## config.mk

```make
export PLATFORM = asap7
export DESIGN_NAME = axis_swap_arbiter
export DESIGN_NICKNAME = d
export VERILOG_FILES = /design/src/rtl/axis_swap_pkg.sv /design/src/rtl/swap_lane32.sv /design/src/rtl/axis_swap_arbiter.sv
export SDC_FILE = /design/constraint.sdc
export NUM_CORES = 1
export LEC_CHECK = 0
export BUFFER_PORTS_ARGS = -buffer_cell BUFx4_ASAP7_75t_R
export CORE_UTILIZATION = 50
export CORNER = BC
export DETAILED_ROUTE_END_ITERATION = 10
export PLACE_DENSITY_LB_ADDON = 0.15
export REMOVE_ABC_BUFFERS = 1
export SLEW_MARGIN = 20
export SYNTH_ARGS = -nofsm -noshare
export SYNTH_HDL_FRONTEND = slang
export SYNTH_SLANG_ARGS = --single-unit
export TNS_END_PERCENT = 10
```

## constraint.sdc

```tcl
# times in ps, capacitances in fF
create_clock -name clk -period 240 [get_ports clk]
set_input_delay 12 -clock clk [delete_from_list [all_inputs] [get_ports clk]]
set_output_delay 12 -clock clk [all_outputs]
set_load 10 [all_outputs]
```

## src/rtl/axis_swap_pkg.sv

```systemverilog
// Shared types and constants for the two-source byte-swapping AXI Stream arbiter.
package axis_swap_pkg;

   typedef enum logic [1:0] {
      IDLE  = 2'b00,
      GNT_A = 2'b01,
      GNT_B = 2'b10
   } arb_state_t;

   localparam logic [1:0] GRANT_NONE = 2'b00;
   localparam logic [1:0] GRANT_A    = 2'b01;
   localparam logic [1:0] GRANT_B    = 2'b10;

   localparam int SWAP_LANE_BYTES = 4;

   function automatic logic [31:0] swap_bytes32(input logic [31:0] d);
      return {d[7:0], d[15:8], d[23:16], d[31:24]};
   endfunction

   function automatic logic [3:0] reverse_keep4(input logic [3:0] k);
      return {k[0], k[1], k[2], k[3]};
   endfunction

endpackage

```

## src/rtl/swap_lane32.sv

```systemverilog
// Combinational 32-bit byte-order reversal of data and keep, selected by swap.
import axis_swap_pkg::*;

module swap_lane32 (
   input  logic                           swap,
   input  logic [SWAP_LANE_BYTES*8-1:0]   in_data,
   input  logic [SWAP_LANE_BYTES-1:0]     in_keep,
   output logic [SWAP_LANE_BYTES*8-1:0]   out_data,
   output logic [SWAP_LANE_BYTES-1:0]     out_keep
);

   assign out_data = swap ? swap_bytes32(in_data) : in_data;
   assign out_keep = swap ? reverse_keep4(in_keep) : in_keep;

endmodule

```

## src/rtl/axis_swap_arbiter.sv

```systemverilog
// Packet-granular round-robin arbiter sharing one byte-swap lane between two AXIS sources.
// Optional packet counters are built when AXIS_SWAP_ARB_STATS_EN is defined.
import axis_swap_pkg::*;

module axis_swap_arbiter #(
   parameter int NUM_BYTES = 4
) (
   input  logic                     clk,
   input  logic                     rst,
   input  logic                     swap_en_a,
   input  logic                     swap_en_b,
   input  logic [NUM_BYTES*8-1:0]   a_TDATA,
   input  logic [NUM_BYTES-1:0]     a_TKEEP,
   input  logic                     a_TLAST,
   input  logic                     a_TVALID,
   output logic                     a_TREADY,
   input  logic [NUM_BYTES*8-1:0]   b_TDATA,
   input  logic [NUM_BYTES-1:0]     b_TKEEP,
   input  logic                     b_TLAST,
   input  logic                     b_TVALID,
   output logic                     b_TREADY,
   output logic [NUM_BYTES*8-1:0]   out_TDATA,
   output logic [NUM_BYTES-1:0]     out_TKEEP,
   output logic                     out_TLAST,
   output logic                     out_TVALID,
   input  logic                     out_TREADY,
`ifdef AXIS_SWAP_ARB_STATS_EN
   output logic [15:0]              pkt_cnt_a,
   output logic [15:0]              pkt_cnt_b,
`endif
   output logic [1:0]               grant
);

   arb_state_t                r_state;
   logic                      r_swap_q;
   logic                      r_last_b;
   logic [NUM_BYTES*8-1:0]    r_out_data;
   logic [NUM_BYTES-1:0]      r_out_keep;
   logic                      r_out_last;
   logic                      r_out_valid;

   logic [NUM_BYTES*8-1:0]    w_sel_data;
   logic [NUM_BYTES-1:0]      w_sel_keep;
   logic                      w_sel_last;
   logic                      w_sel_valid;
   logic [NUM_BYTES*8-1:0]    w_swp_data;
   logic [NUM_BYTES-1:0]      w_swp_keep;
   logic                      w_can_take;
   logic                      w_accept;
   logic                      w_pick_a;
   logic                      w_pick_b;
   logic [1:0]                w_grant;

   // A tie goes to whichever source was not served last.
   assign w_pick_a   = a_TVALID && (!b_TVALID || r_last_b);
   assign w_pick_b   = b_TVALID && (!a_TVALID || !r_last_b);
   assign w_can_take = !r_out_valid || out_TREADY;
   assign a_TREADY   = (r_state == GNT_A) && w_can_take;
   assign b_TREADY   = (r_state == GNT_B) && w_can_take;
   assign w_accept   = w_sel_valid && w_can_take && (r_state != IDLE);

   // Source mux in front of the shared swap lane.
   always_comb begin
      w_sel_data  = a_TDATA;
      w_sel_keep  = a_TKEEP;
      w_sel_last  = a_TLAST;
      w_sel_valid = 1'b0;
      w_grant     = GRANT_NONE;
      case (r_state)
         GNT_A: begin
            w_sel_valid = a_TVALID;
            w_grant     = GRANT_A;
         end
         GNT_B: begin
            w_sel_data  = b_TDATA;
            w_sel_keep  = b_TKEEP;
            w_sel_last  = b_TLAST;
            w_sel_valid = b_TVALID;
            w_grant     = GRANT_B;
         end
         default: begin
            w_sel_valid = 1'b0;
            w_grant     = GRANT_NONE;
         end
      endcase
   end

   assign grant = w_grant;

   swap_lane32 u_swap_lane (
      .swap     (r_swap_q),
      .in_data  (w_sel_data),
      .in_keep  (w_sel_keep),
      .out_data (w_swp_data),
      .out_keep (w_swp_keep)
   );

   // Grant FSM; swap enable and fairness pointer are captured only when a grant is issued.
   always_ff @(posedge clk or posedge rst) begin
      if (rst) begin
         r_state  <= IDLE;
         r_swap_q <= 1'b0;
         r_last_b <= 1'b1;
      end else begin
         case (r_state)
            IDLE: begin
               if (w_pick_a) begin
                  r_state  <= GNT_A;
                  r_swap_q <= swap_en_a;
                  r_last_b <= 1'b0;
               end else if (w_pick_b) begin
                  r_state  <= GNT_B;
                  r_swap_q <= swap_en_b;
                  r_last_b <= 1'b1;
               end
            end
            GNT_A, GNT_B: begin
               if (w_accept && w_sel_last) begin
                  r_state <= IDLE;
               end
            end
            default: r_state <= IDLE;
         endcase
      end
   end

   // Output register: a load wins over a drain, otherwise hold under backpressure.
   always_ff @(posedge clk or posedge rst) begin
      if (rst) begin
         r_out_data  <= '0;
         r_out_keep  <= '0;
         r_out_last  <= 1'b0;
         r_out_valid <= 1'b0;
      end else if (w_accept) begin
         r_out_data  <= w_swp_data;
         r_out_keep  <= w_swp_keep;
         r_out_last  <= w_sel_last;
         r_out_valid <= 1'b1;
      end else if (out_TREADY) begin
         r_out_valid <= 1'b0;
      end
   end

   assign out_TDATA  = r_out_data;
   assign out_TKEEP  = r_out_keep;
   assign out_TLAST  = r_out_last;
   assign out_TVALID = r_out_valid;

`ifdef AXIS_SWAP_ARB_STATS_EN
   logic [15:0] r_pkt_cnt_a;
   logic [15:0] r_pkt_cnt_b;

   // Completed-packet counters, wrapping naturally at 16 bits.
   always_ff @(posedge clk or posedge rst) begin
      if (rst) begin
         r_pkt_cnt_a <= 16'h0000;
         r_pkt_cnt_b <= 16'h0000;
      end else if (w_accept && w_sel_last) begin
         if (r_state == GNT_A) begin
            r_pkt_cnt_a <= r_pkt_cnt_a + 16'h0001;
         end else begin
            r_pkt_cnt_b <= r_pkt_cnt_b + 16'h0001;
         end
      end
   end

   assign pkt_cnt_a = r_pkt_cnt_a;
   assign pkt_cnt_b = r_pkt_cnt_b;
`endif

endmodule

```

# Yosys cells after proc, flatten, opt, wreduce, memory -nomap -nowiden
# Cells that the tools add are included.
# W data, S select, Z words.
# op_classes
mux	17
n_reduce_logical	21
n_eq_ne	4
# ops
cell	count
$mux W32	2
$mux W4	2
$pmux W2 S2	2
$logic_and A1 B1 Y1	7
$mux W1	7
$mux W2	3
$reduce_bool A2 Y1	3
$logic_not A1 Y1	4
$reduce_and A2 Y1	2
$logic_or A1 B1 Y1	3
$ne A3 B3 Y1 const B	1
$eq A2 B1 Y1 const B	1
$eq A2 B2 Y1 const B	1
$logic_not A2 Y1	1
$ne A2 B2 Y1 const B	1
$pmux W1 S2	1
$reduce_or A2 Y1	1
# totals
register_bits	42
input_bits	81
output_inout_bits	42

# Logic depth before layout (Yosys ltp)
# Gate-level depths: netlist of the first run.
# logic_depth
depth_word	7
depth_mapped	8

# By module
# From an unflattened synthesis of the first run, not the netlist that was laid out.
# hier_totals
cells_unflattened	374
hier_area_um2	46.729
# modules_own_cells
mod	cells_each	instances	area_per_inst_um2	seq_area_each_um2
axis_swap_arbiter	294	1	39.074	15.921
swap_lane32	80	1	7.654	0.000

# Least setup slack after synthesis of the first run
# OpenSTA, ideal clock, no wires.
# synth_timing
path_type	reg2reg
from	reg r_state[1]
to	reg r_out_keep[0], in the netlist out_TKEEP[0]
synth_period_minus_slack_ps	184.0
t_required_ps	225.3
setup_slack_ps	56.0
stages_incl_launch_ff	8
t_arrival_ps	169.3
cell_sequence	DFFASRHQNx1 -> INVx1 -> NAND2x1 -> BUFx3 -> BUFx3 -> OA211x2 -> AOI211x1 -> AO21x2
# synth_via
elab_chain_len	4
elab_cells_between_ends	8
classes_between	eq/ne (2); mux (3); reduce/logical (3)
# synth_lines
element	line	source
start: declaration	axis_swap_arbiter.sv:34	arb_state_t r_state;
start signal: assignment	axis_swap_arbiter.sv:101	r_state <= IDLE;
start signal: assignment	axis_swap_arbiter.sv:108	r_state <= GNT_A;
start signal: assignment	axis_swap_arbiter.sv:112	r_state <= GNT_B;
$eq A2 B2 Y1 or $eq A2 B1 Y1 (tied branches)	axis_swap_arbiter.sv:69	case (r_state)
$pmux W1 S2	axis_swap_arbiter.sv:69	
$logic_and A1 B1 Y1 (2 in series)	axis_swap_arbiter.sv:60	assign w_accept = w_sel_valid && w_can_take && (r_state != IDLE);
end signal: assignment	axis_swap_arbiter.sv:136	r_out_keep <= w_swp_keep;
end: declaration	axis_swap_arbiter.sv:38	logic [NUM_BYTES-1:0] r_out_keep;
# Several ways; a longest one is shown, not always the timed one.
# A chain may end at the register's enable or synchronous reset.

# Final worst setup path of the first run
# layout_timing
from	reg r_state[1]
to	out grant[1]
# layout_via
elab_chain_len	2
elab_cells_between_ends	3
classes_between	eq/ne (2); mux (1)
# layout_lines
element	line	source
$eq A2 B2 Y1 or $eq A2 B1 Y1 (tied branches)	axis_swap_arbiter.sv:69	
$pmux W2 S2 *	axis_swap_arbiter.sv:69	
end: declaration	axis_swap_arbiter.sv:31	output logic [1:0] grant
# Mark *: on every way between the ends. The rest lies on a longest branch, timed or not.

==> results of run 1 <==
[tightest hold or removal path: stages]
cell	delay (ps)
BUFx4	15
INVx1	5
OA211x2	18
AOI21x1	6
[cells by family after synthesis]
family / Yosys count / share of synthesized area, %
simple gates: 86 / 15.6
compound gates: 156 / 38.2
other cells: 1 / 0.0903
buf+inv: 116 / 13.3
flops: 42 / 32.9
[Yosys cell counts]
cell | n | area (um^2)
DFFASRHQNx1 | 42 | 15.9
BUFx4f | 2 | 0.233
OA21x2 | 21 | 2.14
INVx3 | 1 | 0.0729
OAI22x1 | 1 | 0.146
BUFx3 | 10 | 0.875
BUFx6f | 2 | 0.292
NAND2x1 | 59 | 5.16
AO21x2 | 11 | 1.12
TIEHIx1 | 1 | 0.0437
OAI21x1 | 1 | 0.117
OR3x1 | 1 | 0.0875
OA211x2 | 39 | 4.55
AND4x1 | 1 | 0.102
AND3x1 | 4 | 0.350
AOI211x1 | 36 | 6.30
AO21x1 | 46 | 4.02
NOR2x1 | 20 | 1.75
AND2x2 | 1 | 0.0875
INVx2 | 1 | 0.0583
INVx1 | 82 | 3.59
AOI21x1 | 1 | 0.117
BUFx2 | 18 | 1.31
[power breakdown]
group | total [mW] | switching [mW] | internal [mW]
logic | 1.88 | 1.11 | 0.770
registers | 0.503 | 0.0574 | 0.445
clock network | 0.166 | 0.0860 | 0.0805
[flip-flops by register name, indices dropped and copies added, names as in the netlist]
name and count:
r_swap_q 1, out_TKEEP 4, out_TLAST 1, r_last_b 1, out_TDATA 32, out_TVALID 1
r_state 2
[through the flow]
step | setup TNS [ps] | setup WS, ps | hold WS, ps | cells | power [mW]
finish | 0 | 8.90 | 3.17 | 631 | 2.55
global route | 0 | 1.59 | 0.155 | 631 | 2.63
CTS | 0 | 7.93 | 1.38 | 628 | 2.54
detailed placement | 0 | 21.4 | 33.3 | 614 | 2.37
global placement | 0 | 26.2 | 33.0 | 614 | 2.35
floorplan | -7961 | -272 | 22.8 | 410 | 1.92
[layout make-up]
cell class,instances,area [um^2]
inverter,84,3.73
fill,579,30.3
timing repair buffer,141,14.3
tie,42,1.84
sequential,42,15.9
tap,72,2.10
clock buffer,8,0.846
multi-input combinational,242,26.1
[timing repair]
| item | in CTS | in global routing |
|---|---|---|
| resized for setup | 1 | 0 |
| hold buffers | 6 | 0 |
| setup buffers | 0 | 3 |
| endpoints found under the hold margin | 13 | 0 |
| endpoints found under the setup margin | 1 | 1 |
[how the worst max path moves through the flow]
stage          depth (start not counted)       endpoint  slack (ps)
2_1_floorplan                          5   out_TDATA[0]        -272
3_3_place_gp                           5  out_TDATA[24]          26
3_5_place_dp                           5  out_TDATA[24]          21
4_1_cts                                4       grant[1]           8
5_1_grt                                5       grant[1]           2
6_report                               5       grant[1]           9
[layout by cell type, fill, tap and decap left out, types with 11 or more instances in the layout]
cell         count
AO21x1          46
NAND2x1         59
AOI211x1        36
BUFx2           12
NOR2x1          20
TIEHIx1         42
INVx1           81
BUFx4          122
AO21x2          11
DFFASRHQNx1     42
OA211x2         39
OA21x2          21
[metal layers]
| metal | vias to the layer above | global-route usage [%] |
|---|---|---|
| M3 | 235 | 18.9 |
| M7 | - | 0 |
| M6 | 0 | 0 |
| M4 | 65 | 4.07 |
| M1 | 1596 | - |
| M2 | 2100 | 18.5 |
| M5 | 0 | 3.40 |
==> results_dict.tcl, run 1 <==
set metrics [dict create \
    top_layer "M5" \
    whs_endpoint "r_swap_q" \
    portBuffers 122 \
    leakage_nw 31.5 \
    yosysUniqueCellTypes 23 \
    fin_nets 639 \
    synth_seq_area_share_pct 32.9 \
    cts_tree "built" \
    routed-wl-m3_um 496 \
    rsz0062_at_grt "false" \
    dr.first_iter.drc_count 79 \
    clkSinkCount 42 \
    dp.final_hpwl_um 800 \
    setup_viol 0 \
    worstSetupStartpointType "flop" \
    core-area_um2 95.0 \
    min_path_type "primary input to flop" \
    drt_wl_total_mm 1.03 \
    skew_ps 3.74 \
    power_density_nw_per_um2 39400 \
    htreeDepth 2 \
    path_class "flop to primary output" \
    max_freq_mhz 4330 \
    status "finished, final reports clean" \
    hold_path_depth 4 \
    path_cells "INVx1, NAND2x1, INVx2, BUFx6f, BUFx4" \
    first_global_vias 3940 \
    slew_headroom_pct 56.2 \
    wl_m4_um 128 \
    drtPass1Iterations 2 \
    postLayoutCellArea_um2 64.7 \
    ir_drop_uv 14900 \
    wl_m2_um 346 \
    synthCells 401 \
    grt_first_pass_wirelength_mm 1.67 \
    antennaDiodeCount 0 \
    crit_path_max_incr_delay_ps 57 \
    via_count 3996 \
    reg2reg_to "out_TDATA[10]" \
    cp-startpoint "r_state[1]" \
    place_area_um2 63.2 \
    finalCritPeriodShare_pct 96.3 \
    tightest_slew_ps 140 \
    area_growth_pct 33.6 \
    numCtsBuffers 5 \
    cp-end-kind "primary output" \
    r2r_start "r_state[0]" \
    clk_pin_slew_worst_paths_ps 28 \
    die_w_um 11.8 \
    avgRoutedWirePerCell_um 1.64 \
    syn_area_um2 48.4 \
    drv_slew 0 \
    root_buffer "BUFx2" \
    die_area_um2 140 \
    worstHoldStart "swap_en_a" \
    hold_viol_final 0 \
    grt.total_usage_pct 9.15 \
    r2r_slack_ps 27 \
    ioPinCount 123 \
    worstRegToRegCells 6 \
    cp_max_fo 17 \
    row_count 36 \
    path_delay_family "buffers and inverters" \
    drc 0 \
    place.gp.congestion 0.530 \
    fp.dieH_um 11.8 \
    synth_area_per_cell_um2 0.121 \
    post-route-min-period_ps 231 \
    grt_max_degree 89 \
    overflow 0 \
    worstSkewPairLatency_ps 40 \
    layout-drive-gt1-share_pct 40.1 \
    cp_slowest_cell "DFFASRHQNx1" \
    worstPathArrival_ps 219 \
    path_buf_inv 4 \
    viasPerCell 6.33 \
    initial_core_util_pct 51.0 \
    clockBufferDepth 2 \
    postLayoutCoreUtil_pct 68.2 \
    cp.required_ps 228 \
    drv_cap 0 \
    yosysWarnings 1 \
    ys_ff_latch 42 \
    drtAntennaViolNets 0 \
]
(Power assumes the default switching activity.)
==> inputs of run 2 (changes only) <==
BUFFER_PORTS_ARGS = -buffer_cell BUFx2_ASAP7_75t_R   (was -buffer_cell BUFx4_ASAP7_75t_R)
CTS_BUF_LIST = BUFx8_ASAP7_75t_R   (was default)
CTS_CLUSTER_DIAMETER = 8   (was default)
==> results_dict.tcl, run 2 (synthesis results as in run 1) <==
set metrics [dict create \
    status "finished, violations left" \
    violations "negative hold slack" \
    layout-drive-gt1-share_pct 39.1 \
    path_cells "NAND2x1, INVx2, BUFx6f, BUFx2" \
    initial_core_util_pct 51.0 \
    drv_cap 0 \
    cp.required_ps 228 \
    largest_reg_flops 32 \
    cp-end-kind "primary output" \
    via_count 3929 \
    postLayoutCellArea_um2 60.9 \
    dp_slack_ps 19.7 \
    ir_drop_uv 13100 \
    min_path_type "primary input to flop" \
    cp_slowest_cell "DFFASRHQNx1" \
    postCtsSetupRepairBufs 0 \
    final_common_cell "BUFx2" \
    portBuffers 122 \
    avgRoutedWirePerCell_um 1.62 \
    crit_path_max_incr_delay_ps 64 \
    place_area_um2 59.7 \
    setup_slack_ps 15.5 \
    cts_tree "built" \
    fin_setup_tns_ps 0 \
    rsz0062_at_grt "false" \
    die_area_um2 140 \
    skew_ps 2.29 \
    grt_first_pass_wirelength_mm 1.67 \
    worstSetupStartpointType "flop" \
    grt_max_degree 49 \
    antennaDiodeCount 0 \
    power_density_nw_per_um2 40500 \
    leakage_nw 27.6 \
    final_cell_mix "BUFx2 (123), INVx1 (82), NAND2x1 (59)" \
    tightest_slew_ps 116 \
    drv_slew 0 \
    drc 0 \
    cp_max_fo 17 \
    clockBufferDepth 2 \
    root_buffer "BUFx8" \
    path_class "flop to primary output" \
    worstPathArrival_ps 213 \
    first_global_vias 3965 \
    grt.total_usage_pct 9.10 \
    fin_nets 632 \
    clkSinkCount 42 \
    place.gp.congestion 0.535 \
    viasPerCell 6.30 \
    fill_cells 570 \
    die_w_um 11.8 \
    total_power_mw 2.47 \
    clk_pin_slew_worst_paths_ps 13 \
    overflow 0 \
    core-area_um2 95.0 \
    hold_viol_final 1 \
    drtAntennaViolNets 0 \
    worstSkewPairLatency_ps 37 \
    slew_headroom_pct 63.8 \
    dp.final_hpwl_um 779 \
    ioPinCount 123 \
    dr.first_iter.drc_count 78 \
    timing.hold.ws_ps -0.414 \
    numCtsBuffers 5 \
    finalCritPeriodShare_pct 93.5 \
    drtPass1Iterations 3 \
    fp.dieH_um 11.8 \
    drt_wl_total_mm 1.01 \
    post-route-min-period_ps 225 \
    row_count 36 \
    max_freq_mhz 4450 \
    area_growth_pct 25.7 \
    setup_viol 0 \
    htreeDepth 2 \
]
[run 2: path summary, 6_finish.rpt]
kind	cells past startpoint	start	slack [ps]	endpoint
min in group asynchronous	3	rst	0.2	out_TVALID
max in group asynchronous	4	rst	175	out_TDATA[10]
hold reg to reg	1	r_last_b	41	r_last_b
setup / recovery	4	r_state[0]	15	grant[1]
setup reg to reg	6	r_state[1]	21	out_TKEEP[0]
hold / removal	4	b_TVALID	-0.4	r_last_b
[run 2: where the power goes]
group          switching, mW  internal [mW]
Combinational           1.10          0.653
Sequential            0.0608          0.448
Clock                 0.0908          0.115
[run 2: cell type report]
class                           count  area, um^2  share of cell area, %
Tie cell                           42        1.84                   3.02
Multi-Input combinational cell    242        26.1                   42.8
Timing Repair Buffer              134        10.1                   16.6
Clock inverter                      2       0.102                  0.168
Clock buffer                        6        1.05                   1.72
Sequential cell                    42        15.9                   26.1
Tap cell                           72        2.10                   3.45
Inverter                           84        3.73                   6.13
[run 2: per-layer routing]
metal	GRT usage (%)	wire length (um)	vias to the layer above	part of all wire, %
M1	-	-	1582	-
M2	18.4	345	2065	34
M3	18.6	482	209	48
M4	4.10	121	73	12
M5	3.61	64	0	6.3
M6	0	0	0	0
M7	0	0	-	0
[run 2: critical path, delay by kind of cell (launching register included)]
kind / cells / cell delay [ps]
buf+inv: 3 / 81
flops: 1 / 64
simple gates: 1 / 25
[run 2: what timing repair did]
action	CTS	global route
endpoints found under the hold margin	10	0
gates resized for setup	1	0
setup endpoints to repair	1	0
hold buffers	1	0
[run 2: per-stage QoR]
stage	hold slack, ps	utilization, %	cells
4_1_cts	0.138	64.1	624
6_report	-0.414	64.1	624
2_1_floorplan	22.8	-	410
3_3_place_gp	27.3	62.8	615
5_1_grt	0.688	64.1	624
3_5_place_dp	28.4	62.8	615
==> inputs of run 3 (changes only) <==
CELL_PAD_IN_SITES_DETAIL_PLACEMENT = 0   (was default)
CELL_PAD_IN_SITES_GLOBAL_PLACEMENT = 2   (was default)
CORE_UTILIZATION = 32   (was 50)
CTS_BUF_LIST = BUFx4_ASAP7_75t_R   (was BUFx8_ASAP7_75t_R)
==> results_dict.tcl, run 3 (synthesis results as in run 1) <==
set metrics [dict create \
    via_count 3902 \
    path_class "flop to primary output" \
    cp.required_ps 228 \
    power_density_nw_per_um2 39300 \
    r2r_slack_ps 31 \
    ir_drop_uv 12400 \
    reg2reg_to "out_TDATA[9]" \
    place.gp.congestion 0.531 \
    die_area_um2 205 \
    grt_first_pass_wirelength_mm 1.78 \
    final_common_cell "BUFx2" \
    antennaDiodeCount 0 \
    fill_cells 844 \
    core-area_um2 149 \
    drtAntennaViolNets 0 \
    internal-power_mw 1.18 \
    worstHoldStart "a_TVALID" \
    setup_viol 0 \
    dp_cells 634 \
    drv_cap 0 \
    avgRoutedWirePerCell_um 1.71 \
    final_cell_mix "BUFx2 (131), INVx1 (81), NAND2x1 (59)" \
    postCtsSetupRepairBufs 0 \
    total_power_mw 2.43 \
    wl_m4_um 85 \
    finalNonFillerCells 651 \
    clockBufferDepth 2 \
    whs_endpoint "out_TVALID" \
    area_growth_pct 27.8 \
    htreeDepth 2 \
    finalCritPeriodShare_pct 89.9 \
    status "finished, final reports clean" \
    max_freq_mhz 4630 \
    dr.first_iter.drc_count 66 \
    viasPerCell 5.99 \
    cp-end-kind "primary output" \
    fin_nets 641 \
    hold_viol_final 0 \
    setup_slack_ps 24.2 \
    numCtsBuffers 5 \
    grt.total_usage_pct 6.72 \
    dp_slack_ps 48.0 \
    min_path_type "primary input to flop" \
    worstPathArrival_ps 204 \
    layout-drive-gt1-share_pct 40.3 \
    first_global_vias 3839 \
    drt_wl_total_mm 1.12 \
    leakage_nw 27.8 \
    drc 0 \
    ioPinCount 123 \
    portBuffers 122 \
    routed-wl-m3_um 508 \
    timing.hold.ws_ps 4.79 \
    pwr-share-comb_pct 73.5 \
    initial_core_util_pct 32.5 \
    drv_slew 0 \
    clock_power_share_pct 6.2 \
    worstSkewPairLatency_ps 42 \
    slew_headroom_pct 66.3 \
    wl_m2_um 460 \
    die_w_um 14.3 \
    rsz0062_at_grt "false" \
    p_sw_mw 1.25 \
    clk_pin_slew_worst_paths_ps 18 \
    dp.final_hpwl_um 846 \
    post-route-min-period_ps 216 \
    clkSinkCount 42 \
    root_buffer "BUFx4" \
    cp_max_fo 14 \
    drtPass1Iterations 4 \
    worstRegToRegCells 7 \
    fp.dieH_um 14.3 \
    hold_path_depth 3 \
    r2r_start "r_state[0]" \
    largest_reg_flops 32 \
    grt_max_degree 110 \
    tightest_slew_ps 108 \
    skew_ps 2.86 \
    row_count 45 \
    overflow 0 \
    p_sw_share_pct 51.4 \
    power_frac_seq_pct 20.3 \
    cts_tree "built" \
    worstSetupStartpointType "flop" \
]
==> run 3: area by class of cell <==
type                            count  area, um^2  share of cell area (%)
Tap cell                           90        2.62                    4.24
Clock buffer                        6       0.612                   0.989
Tie cell                           42        1.84                    2.97
Sequential cell                    42        15.9                    25.7
Inverter                           84        3.73                    6.03
Clock inverter                      2       0.117                   0.188
Timing Repair Buffer              143        11.0                    17.8
Multi-Input combinational cell    242        26.1                    42.1
==> run 3: worst max path at each step <==
| stage | start | endpoint |
|---|---|---|
| floorplan | r_swap_q | out_TDATA[0] |
| global placement | r_state[0] | out_TDATA[4] |
| detailed placement | r_state[0] | out_TDATA[15] |
| CTS | r_state[1] | grant[1] |
| global route | r_state[1] | grant[1] |
| finish | r_state[1] | grant[1] |
==> run 3: repair_timing <==
item | in CTS | in global routing
gates resized for setup | 0 | 1
endpoints found under the hold margin | 16 | 0
endpoints found under the setup margin | 0 | 1
hold buffers | 9 | 0
==> run 3: critical path, cell delays in order (launching register included) <==
cell and delay [ps]:
DFFASRHQNx1 44, INVx1 14, NAND2x1 12, INVx2 21, BUFx3 32, BUFx2 32
==> run 3: power by group through the flow <==
stage	Clock [mW]	Sequential, mW	Combinational, mW
floorplan	0	0.574	1.35
global route	0.162	0.501	1.87
CTS	0.154	0.496	1.80
finish	0.150	0.495	1.79
global placement	0	0.504	1.78
detailed placement	0	0.504	1.79
==> run 3: per-layer routing <==
metal	GRT usage, %	share of wire, %
M2	14.6	41
M3	12.9	46
M4	2.72	7.6
M5	2.79	5.6
M6	0	0
M7	0	0
==> run 3: per-stage QoR <==
step,instance area (um^2),setup TNS [ps],util [%]
2_1_floorplan,47.5,-7961,-
3_3_place_gp,60.5,0,40.6
3_5_place_dp,60.5,0,40.6
4_1_cts,61.9,0,41.6
5_1_grt,61.9,0,41.6
6_report,61.9,0,41.6
